==> config.mk <==
export PLATFORM = ihp-sg13g2
export DESIGN_NAME = rob_alloc_retire
export DESIGN_NICKNAME = d
export VERILOG_FILES = /design/src/rtl/rob_alloc_retire.sv
export SDC_FILE = /design/constraint.sdc
export NUM_CORES = 1
export LEC_CHECK = 0
export ABC_AREA = 1
export BUFFER_PORTS_ARGS = -buffer_cell sg13g2_buf_4
export CAP_MARGIN = 10
export CORE_MARGIN = 17
export CORE_UTILIZATION = 25
export CTS_CLUSTER_SIZE = 4
export DETAILED_ROUTE_END_ITERATION = 10
export MAX_ROUTING_LAYER = Metal4
export PLACE_DENSITY = 0.51
export SLEW_MARGIN = 10
export SYNTH_ARGS = -nofsm -noshare
export SYNTH_HDL_FRONTEND = slang
export SYNTH_SLANG_ARGS = --single-unit
==> constraint.sdc <==
create_clock -name clk -period 3.59 [get_ports clk]
set_input_delay 0.718 -clock clk [delete_from_list [all_inputs] [get_ports clk]]
set_output_delay 0.718 -clock clk [all_outputs]
set_load 0.02 [all_outputs]
==> src/rtl/rob_alloc_retire.sv <==
// Reorder-buffer bookkeeping: in-order allocation, writeback completion
// tracking and in-order retirement of up to MACHINE_WIDTH entries per cycle.
//
// Ports:
//   clk, reset          clock, synchronous active-high reset
//   alloc_valid/_dst    per-slot allocation requests (slot 0 oldest)
//   alloc_ready/_addr   room for a full group / granted ROB addresses
//   wb_valid/_addr      completion strobes per writeback port
//   retire_valid/_id/_preg  in-order retire pairs (arch dst, ROB addr)
//   flush               discard every entry
//   count               occupied entries
module rob_alloc_retire #(
  parameter int MACHINE_WIDTH = 2,
  parameter int WB_PORTS      = 2,
  parameter int ROB_DEPTH     = 16,
  parameter int ADDR_W        = 4,
  parameter int AREG_W        = 5
) (
  input  logic                                  clk,
  input  logic                                  reset,
  input  logic [MACHINE_WIDTH-1:0]              alloc_valid,
  input  logic [MACHINE_WIDTH-1:0][AREG_W-1:0]  alloc_dst,
  output logic                                  alloc_ready,
  output logic [MACHINE_WIDTH-1:0][ADDR_W-1:0]  alloc_addr,
  input  logic [WB_PORTS-1:0]                   wb_valid,
  input  logic [WB_PORTS-1:0][ADDR_W-1:0]       wb_addr,
  output logic [MACHINE_WIDTH-1:0]              retire_valid,
  output logic [MACHINE_WIDTH-1:0][AREG_W-1:0]  retire_id,
  output logic [MACHINE_WIDTH-1:0][ADDR_W-1:0]  retire_preg,
  input  logic                                  flush,
  output logic [ADDR_W:0]                       count
);

  localparam logic [ADDR_W+1:0] DEPTH_W = (ADDR_W+2)'(ROB_DEPTH);
  localparam logic [ADDR_W+1:0] MW_W    = (ADDR_W+2)'(MACHINE_WIDTH);

  logic [ADDR_W:0]                  head_q, head_d;
  logic [ADDR_W:0]                  tail_q, tail_d;
  logic [ROB_DEPTH-1:0]             valid_q, valid_d;
  logic [ROB_DEPTH-1:0]             done_q, done_d;
  logic [ROB_DEPTH-1:0][AREG_W-1:0] dst_q, dst_d;

  logic [ADDR_W+1:0] free;
  logic [ADDR_W:0]   n_alloc;
  logic [ADDR_W:0]   n_ret;
  logic              alloc_acc;
  logic [MACHINE_WIDTH-1:0][ADDR_W-1:0] ret_idx;

  // Occupancy and readiness come from registered state only, so
  // alloc_ready never sees same-cycle retires.
  always_comb begin
    count       = tail_q - head_q;
    free        = DEPTH_W - {1'b0, count};
    alloc_ready = (free >= MW_W);
    alloc_acc   = alloc_ready & ~flush;
  end

  // Valid slots are packed onto consecutive addresses from tail.
  always_comb begin
    n_alloc    = '0;
    alloc_addr = '0;
    for (int i = 0; i < MACHINE_WIDTH; i++) begin
      alloc_addr[i] = tail_q[ADDR_W-1:0] + n_alloc[ADDR_W-1:0];
      if (alloc_valid[i]) n_alloc = n_alloc + 1'b1;
    end
  end

  // Retire is a prefix chain from head; reset and flush silence it.
  always_comb begin
    logic chain;
    chain        = ~flush & ~reset;
    n_ret        = '0;
    retire_valid = '0;
    retire_id    = '0;
    retire_preg  = '0;
    ret_idx      = '0;
    for (int i = 0; i < MACHINE_WIDTH; i++) begin
      ret_idx[i]      = head_q[ADDR_W-1:0] + ADDR_W'(i);
      chain           = chain & valid_q[ret_idx[i]] & done_q[ret_idx[i]];
      retire_valid[i] = chain;
      retire_id[i]    = dst_q[ret_idx[i]];
      retire_preg[i]  = ret_idx[i];
      if (chain) n_ret = n_ret + 1'b1;
    end
  end

  always_comb begin
    head_d  = head_q;
    tail_d  = tail_q;
    valid_d = valid_q;
    done_d  = done_q;
    dst_d   = dst_q;
    if (flush) begin
      head_d  = '0;
      tail_d  = '0;
      valid_d = '0;
      done_d  = '0;
    end else begin
      for (int p = 0; p < WB_PORTS; p++) begin
        if (wb_valid[p] && valid_q[wb_addr[p]]) done_d[wb_addr[p]] = 1'b1;
      end
      for (int i = 0; i < MACHINE_WIDTH; i++) begin
        if (retire_valid[i]) begin
          valid_d[ret_idx[i]] = 1'b0;
          done_d[ret_idx[i]]  = 1'b0;
        end
      end
      head_d = head_q + n_ret;
      if (alloc_acc) begin
        for (int i = 0; i < MACHINE_WIDTH; i++) begin
          if (alloc_valid[i]) begin
            valid_d[alloc_addr[i]] = 1'b1;
            done_d[alloc_addr[i]]  = 1'b0;
            dst_d[alloc_addr[i]]   = alloc_dst[i];
          end
        end
        tail_d = tail_q + n_alloc;
      end
    end
  end

  always_ff @(posedge clk) begin
    if (reset) begin
      head_q  <= '0;
      tail_q  <= '0;
      valid_q <= '0;
      done_q  <= '0;
      dst_q   <= '0;
    end else begin
      head_q  <= head_d;
      tail_q  <= tail_d;
      valid_q <= valid_d;
      done_q  <= done_d;
      dst_q   <= dst_d;
    end
  end

endmodule
==> results of run 1 <==
==> where the power goes <==
part	switching [mW]	internal [mW]	total, mW
logic	0.157	0.0685	0.225
registers	0.0102	1.86	1.87
clock network	0.546	1.32	1.87
==> metrics by stage <==
stage | hold slack, ps | worst slack [ps] | cells | power [mW]
after global placement | 305.0 | 934.8 | 1653 | 2.107
after detailed placement | 304.2 | 826.0 | 1653 | 2.108
after floorplan | 284.1 | 1536 | 1593 | 2.016
after CTS | 311.5 | 391.9 | 1708 | 3.981
after global routing | 342.8 | 234.8 | 1708 | 4.089
final | 308.0 | 447.6 | 1708 | 3.969
==> cells in the mapped netlist, drive strengths merged, types with 18 or more instances <==
| master | number | share of area, % |
|---|---|---|
| nand2b | 18 | 0.96 |
| buf | 109 | 5.9 |
| nand4 | 90 | 5.6 |
| a22oi | 94 | 5.8 |
| o21ai | 77 | 4.0 |
| nor2b | 35 | 1.9 |
| nand3 | 129 | 6.7 |
| nand2 | 285 | 12 |
| nor2 | 292 | 12 |
| dfrbpq | 122 | 34 |
| inv | 86 | 2.8 |
| a21oi | 91 | 4.8 |
| nor3 | 24 | 1.3 |
==> kinds of logic after synthesis <==
family,after synthesis,share of synthesized area [%]
flops,122,34.12
xor+xnor,13,1.077
buf+inv,195,8.742
other cells,1,0.04143
compound gates,262,14.58
simple gates,879,41.44
==> sequential cells by signal, summed over array words and instances, names as in the netlist <==
name	cells
done_q	16
dst_q	80
head_q	5
tail_q	5
valid_q	16
==> path summary, 6_finish.rpt <==
check	start	to	slack, ps	depth (start not counted)
worst max-delay path	head_q[0]$_SDFF_PP0_	retire_id[9]	450	12
worst min-delay path	head_q[4]$_SDFF_PP0_	head_q[4]$_SDFF_PP0_	310	2
worst max register to register	head_q[1]$_SDFF_PP0_	dst_q[59]$_SDFFE_PP0P_	1210	15
worst min register to register	head_q[4]$_SDFF_PP0_	head_q[4]$_SDFF_PP0_	310	2
==> critical path, stage by stage, from the launching register on <==
cell	delay [ps]
dfrbpq_1	280
buf_1	190
inv_2	100
nor2_1	190
buf_1	240
buf_1	220
buf_1	190
buf_1	160
a22oi_1	80
nand3_1	60
a21oi_1	70
nor2_1	120
buf_4	140
==> cell type report <==
type,instances,area [sq um],area share [%]
multi-input combinational,1154,10010,48.71
sequential,122,5977,29.09
timing repair buffer,169,1647,8.019
clock buffer,49,1504,7.321
tie,122,885.4,4.310
inverter,86,491.7,2.393
clock inverter,6,32.66,0.1590
==> metal layers <==
layer / up-vias / GRT usage, % / wire length, microns
Metal3: 447 / 13.78 / 26270
Metal5: - / - / 0
Metal2: 5112 / 16.81 / 23390
Metal1: 5426 / - / -
Metal4: 0 / 0.3864 / 2953
==> out/qor.yml, run 1 <==
grt_first_pass_wirelength_microns: 77850
report.final.slew_viol_count: 0
final_util_pct: 29.84
failed_checks: "fanout limit"
overflow: 0
cts_setup_buffers: 0
fmax_mhz: 318.2
slew_headroom_pct: 76.62
layout_common_cells: "nor2_1, nand2_1, nand3_1, dfrbpq_1, tiehi"
power_density_nw_per_um2: 193.2
numPortBuffers: 58
worst-setup-path-type: "reg -> out"
die_h_microns: 298.7
synthCells: 1472
synth_cell_types: 30
hpwl_microns: 43370
num_vias: 10990
finClkSkew_ps: 8.467
core_area_sq_um: 68860
clock_latency_ps: 380
hold_path_class: "reg -> reg"
cts_tree: "built"
drtIter0Drc: 782
max-clock-path-buffers: 3
boundaryPins: 59
grt_antenna_before_repair: 0
initial_core_util_pct: 25.45
antenna_left: 0
clkTransAtPathRegs_ps: 20
routed_wl_microns: 52610
ys_seq_elements: 122
viasPerCell: 6.431
num_antenna_cells: 0
tightest_slew_ps: 586.3
area.growth.synth_to_final_pct: 17.25
std_cell_rows: 69
drv_fanout: 1
wire_per_inst_microns: 30.80
start_kind: "flop"
fin_crit_ps: 3142
drc: 0
vdd_ir_drop_max_v: 0.004763
nets: 1729
dieArea_sq_um: 89250
crit_fanout: 8
cts_made_buffers: 49
required_ps: 2870
clock_sink_count: 122
grt_pass1_vias: 10840
dr.pass1.iters: 4
place_congestion: 0.6453
taps: 0
ys_seq_area_share_pct: 34.12
leakage_nw: 3062
arrival_ps: 2420
final_area_sq_um: 20540
drv_cap: 0
hold_viol: 0
die_w_microns: 298.7
ys.warnings.count: 1
place_area_sq_um: 19010
cts-htree-levels: 5
setup_viol: 0
final.period_utilization_pct: 87.53
cp-end-kind: "output pin"
grt_use_total_pct: 10.60
fill_cells: 4879
fin_setup_tns_ps: 0
status: "complete, but fails checks"
synth_ff_type: "dfrbpq_1"
cts_resized: 0
cts_hold_buf: 0
avgSynthCellArea_sq_um: 11.90
rsz0062_at_grt: "false"
drive_gt1_share_pct: 9.485
layout_commonest_cell: "nor2_1"
cts-root-buf: "buf_8"
grt_max_degree: 17
synth_area_sq_um: 17520
Note: power is estimated with default switching activity, not from simulation.
==> run 2, diff against run 1 <==
--- a/config.mk
+++ b/config.mk
@@ -5,15 +5,14 @@
 export SDC_FILE = /design/constraint.sdc
 export NUM_CORES = 1
 export LEC_CHECK = 0
-export ABC_AREA = 1
-export BUFFER_PORTS_ARGS = -buffer_cell sg13g2_buf_4
 export CAP_MARGIN = 10
 export CORE_MARGIN = 17
 export CORE_UTILIZATION = 25
 export CTS_CLUSTER_SIZE = 4
 export DETAILED_ROUTE_END_ITERATION = 10
+export DONT_BUFFER_PORTS = 1
 export MAX_ROUTING_LAYER = Metal4
-export PLACE_DENSITY = 0.51
+export PLACE_DENSITY = 0.5
 export SLEW_MARGIN = 10
 export SYNTH_ARGS = -nofsm -noshare
 export SYNTH_HDL_FRONTEND = slang
==> run 2 against run 1 <==
Against the previous run: the run still ends with fanout limit unresolved; sequential power about the same; design area down 8.6%; clock power hardly changed; critical path depth is 4 lower; fmax is 1.8% lower; flip-flop and latch count is the same; register-to-register slack got worse by 460 ps.
==> out/qor.yml, run 2 <==
num_vias: 8782
drc: 0
area.growth.synth_to_final_pct: 9.344
cts_resized: 0
power_density_nw_per_um2: 209.6
antenna_left: 0
status: "complete, but fails checks"
synth_cell_types: 40
worst-setup-path-type: "reg -> out"
wl_metal3_microns: 22540
largest-register: "dst_q"
crit_fanout: 8
yosysTopAreaCell: "dfrbpq_1"
tightest_slew_ps: 746.4
fin_crit_ps: 3199
routed_wl_microns: 49240
fmax_mhz: 312.6
cts_setup_buffers: 0
hold_viol: 0
final_util_pct: 27.91
cts-htree-levels: 5
arrival_ps: 2480
power_frac_clock_pct: 48.2
synth_area_sq_um: 17170
wl_metal2_microns: 24790
grt_max_degree: 86
die_h_microns: 296.0
synthTopCellsByArea: "dfrbpq_1, mux4_1, a221oi_1"
drive_gt1_share_pct: 5.372
cts_made_buffers: 49
grt_pass1_vias: 8821
p_int_mw: 3.252
grt_use_total_pct: 10.07
finClkSkew_ps: 9.873
drv_fanout: 1
wire_per_inst_microns: 40.69
grt_antenna_before_repair: 0
numPortBuffers: 0
cts_tree: "built"
num_antenna_cells: 0
start_kind: "flop"
holdWs_ps: 311.9
ys.warnings.count: 1
fin_setup_tns_ps: 0
nets: 1231
overflow: 0
slew_headroom_pct: 70.23
synth_top_area_share_pct: 34.82
route.top_layer_used: "Metal4"
synthCells: 1098
rsz0062_at_grt: "false"
synth_most_common_cell: "dfrbpq_1"
grt_first_pass_wirelength_microns: 71030
largest_reg_flops: 80
synthTopCellsByCount: "dfrbpq_1, buf_1, nand2b_1, o21ai_1, inv_1"
final.period_utilization_pct: 89.12
layout_common_cells: "dfrbpq_1, tiehi, nand2b_1, o21ai_1, inv_1"
cts-root-buf: "buf_8"
clkTransAtPathRegs_ps: 20
metal4_length_microns: 1908
clock_latency_ps: 380
cp-end-kind: "output pin"
failed_checks: "fanout limit"
drtIter0Drc: 601
boundaryPins: 59
synth_ff_type: "dfrbpq_1"
p_switching_uw: 677.9
swShare_pct: 17.23
avgSynthCellArea_sq_um: 15.63
p_comb_share_pct: 4.1
required_ps: 2870
setup_viol: 0
ys_seq_elements: 122
top_regs: "dst_q (80), done_q (16), valid_q (16)"
max-clock-path-buffers: 3
seqPwrFrac_pct: 47.6
core_area_sq_um: 67240
initial_core_util_pct: 25.53
report.final.slew_viol_count: 0
hold_path_class: "reg -> reg"
drv_cap: 0
taps: 0
cts_hold_buf: 0
std_cell_rows: 68
vdd_ir_drop_max_v: 0.004983
viasPerCell: 7.258
hpwl_microns: 38160
dieArea_sq_um: 87640
ys_seq_area_share_pct: 34.82
place_congestion: 0.5845
dr.pass1.iters: 5
clock_sink_count: 122
leakage_nw: 3099
die_w_microns: 296.0
run 2: cell type report:
type                    count  area, sq um
tie cells                 122        885.4
repair buffers             84        611.5
inverters                  98        540.7
fillers                  4556        48470
clock inverters             6        32.66
multi-input cells         729         9219
flip-flops and latches    122         5977
clock buffers              49         1504
run 2: metrics by stage:
step / power [mW] / instance area (sq um) / std cells / worst slack [ps]
finish: 3.933 / 18770 / 1210 / 390.7
global route: 4.024 / 18770 / 1210 / 199.6
CTS: 3.936 / 18770 / 1210 / 391.1
detailed placement: 2.046 / 17230 / 1155 / 687.5
global placement: 2.047 / 17230 / 1155 / 679.2
floorplan: 2.038 / 18040 / 1219 / 1096
run 2: path summary, 6_finish.rpt:
path | end | cells past startpoint | from | slack [ps]
max | retire_valid[1] | 8 | head_q[1]$_SDFF_PP0_ | 390
min | dst_q[42]$_SDFFE_PP0P_ | 2 | dst_q[42]$_SDFFE_PP0P_ | 310
max reg2reg | dst_q[36]$_SDFFE_PP0P_ | 10 | head_q[0]$_SDFF_PP0_ | 750
min reg2reg | dst_q[42]$_SDFFE_PP0P_ | 2 | dst_q[42]$_SDFFE_PP0P_ | 310
run 2: kinds of logic (layout without fill, tap and decap cells):
logic type | count (synthesis) | count (layout) | synth area share (%)
buf+inv | 246 | 237 | 11.44
mux | 67 | 67 | 13.83
compound gates | 260 | 260 | 17.15
xor+xnor | 17 | 17 | 1.438
other cells | 1 | 122 | 0.04228
flops | 122 | 122 | 34.82
simple gates | 385 | 385 | 21.29
run 2: power by group through the flow:
stage / sequential, mW / clock [mW] / combinational [mW]
floorplan: 1.88 / 0 / 0.156
global placement: 1.89 / 0 / 0.158
detailed placement: 1.89 / 0 / 0.158
CTS: 1.87 / 1.90 / 0.158
global route: 1.87 / 1.97 / 0.174
finish: 1.87 / 1.90 / 0.162
run 2: critical path, cell delays in order (launching register included):
cell,delay [ps]
dfrbpq_1,290
buf_1,220
buf_1,140
and2_1,180
xnor2_1,390
nand2b_1,160
nand4_1,370
nand2_2,200
nor2_1,150
run 2: metal layers:
layer   track usage [%]  vias to the layer above
Metal5                -                        -
Metal4           0.2089                        0
Metal2            17.58                     4290
Metal3            11.91                      292
Metal1                -                     4200
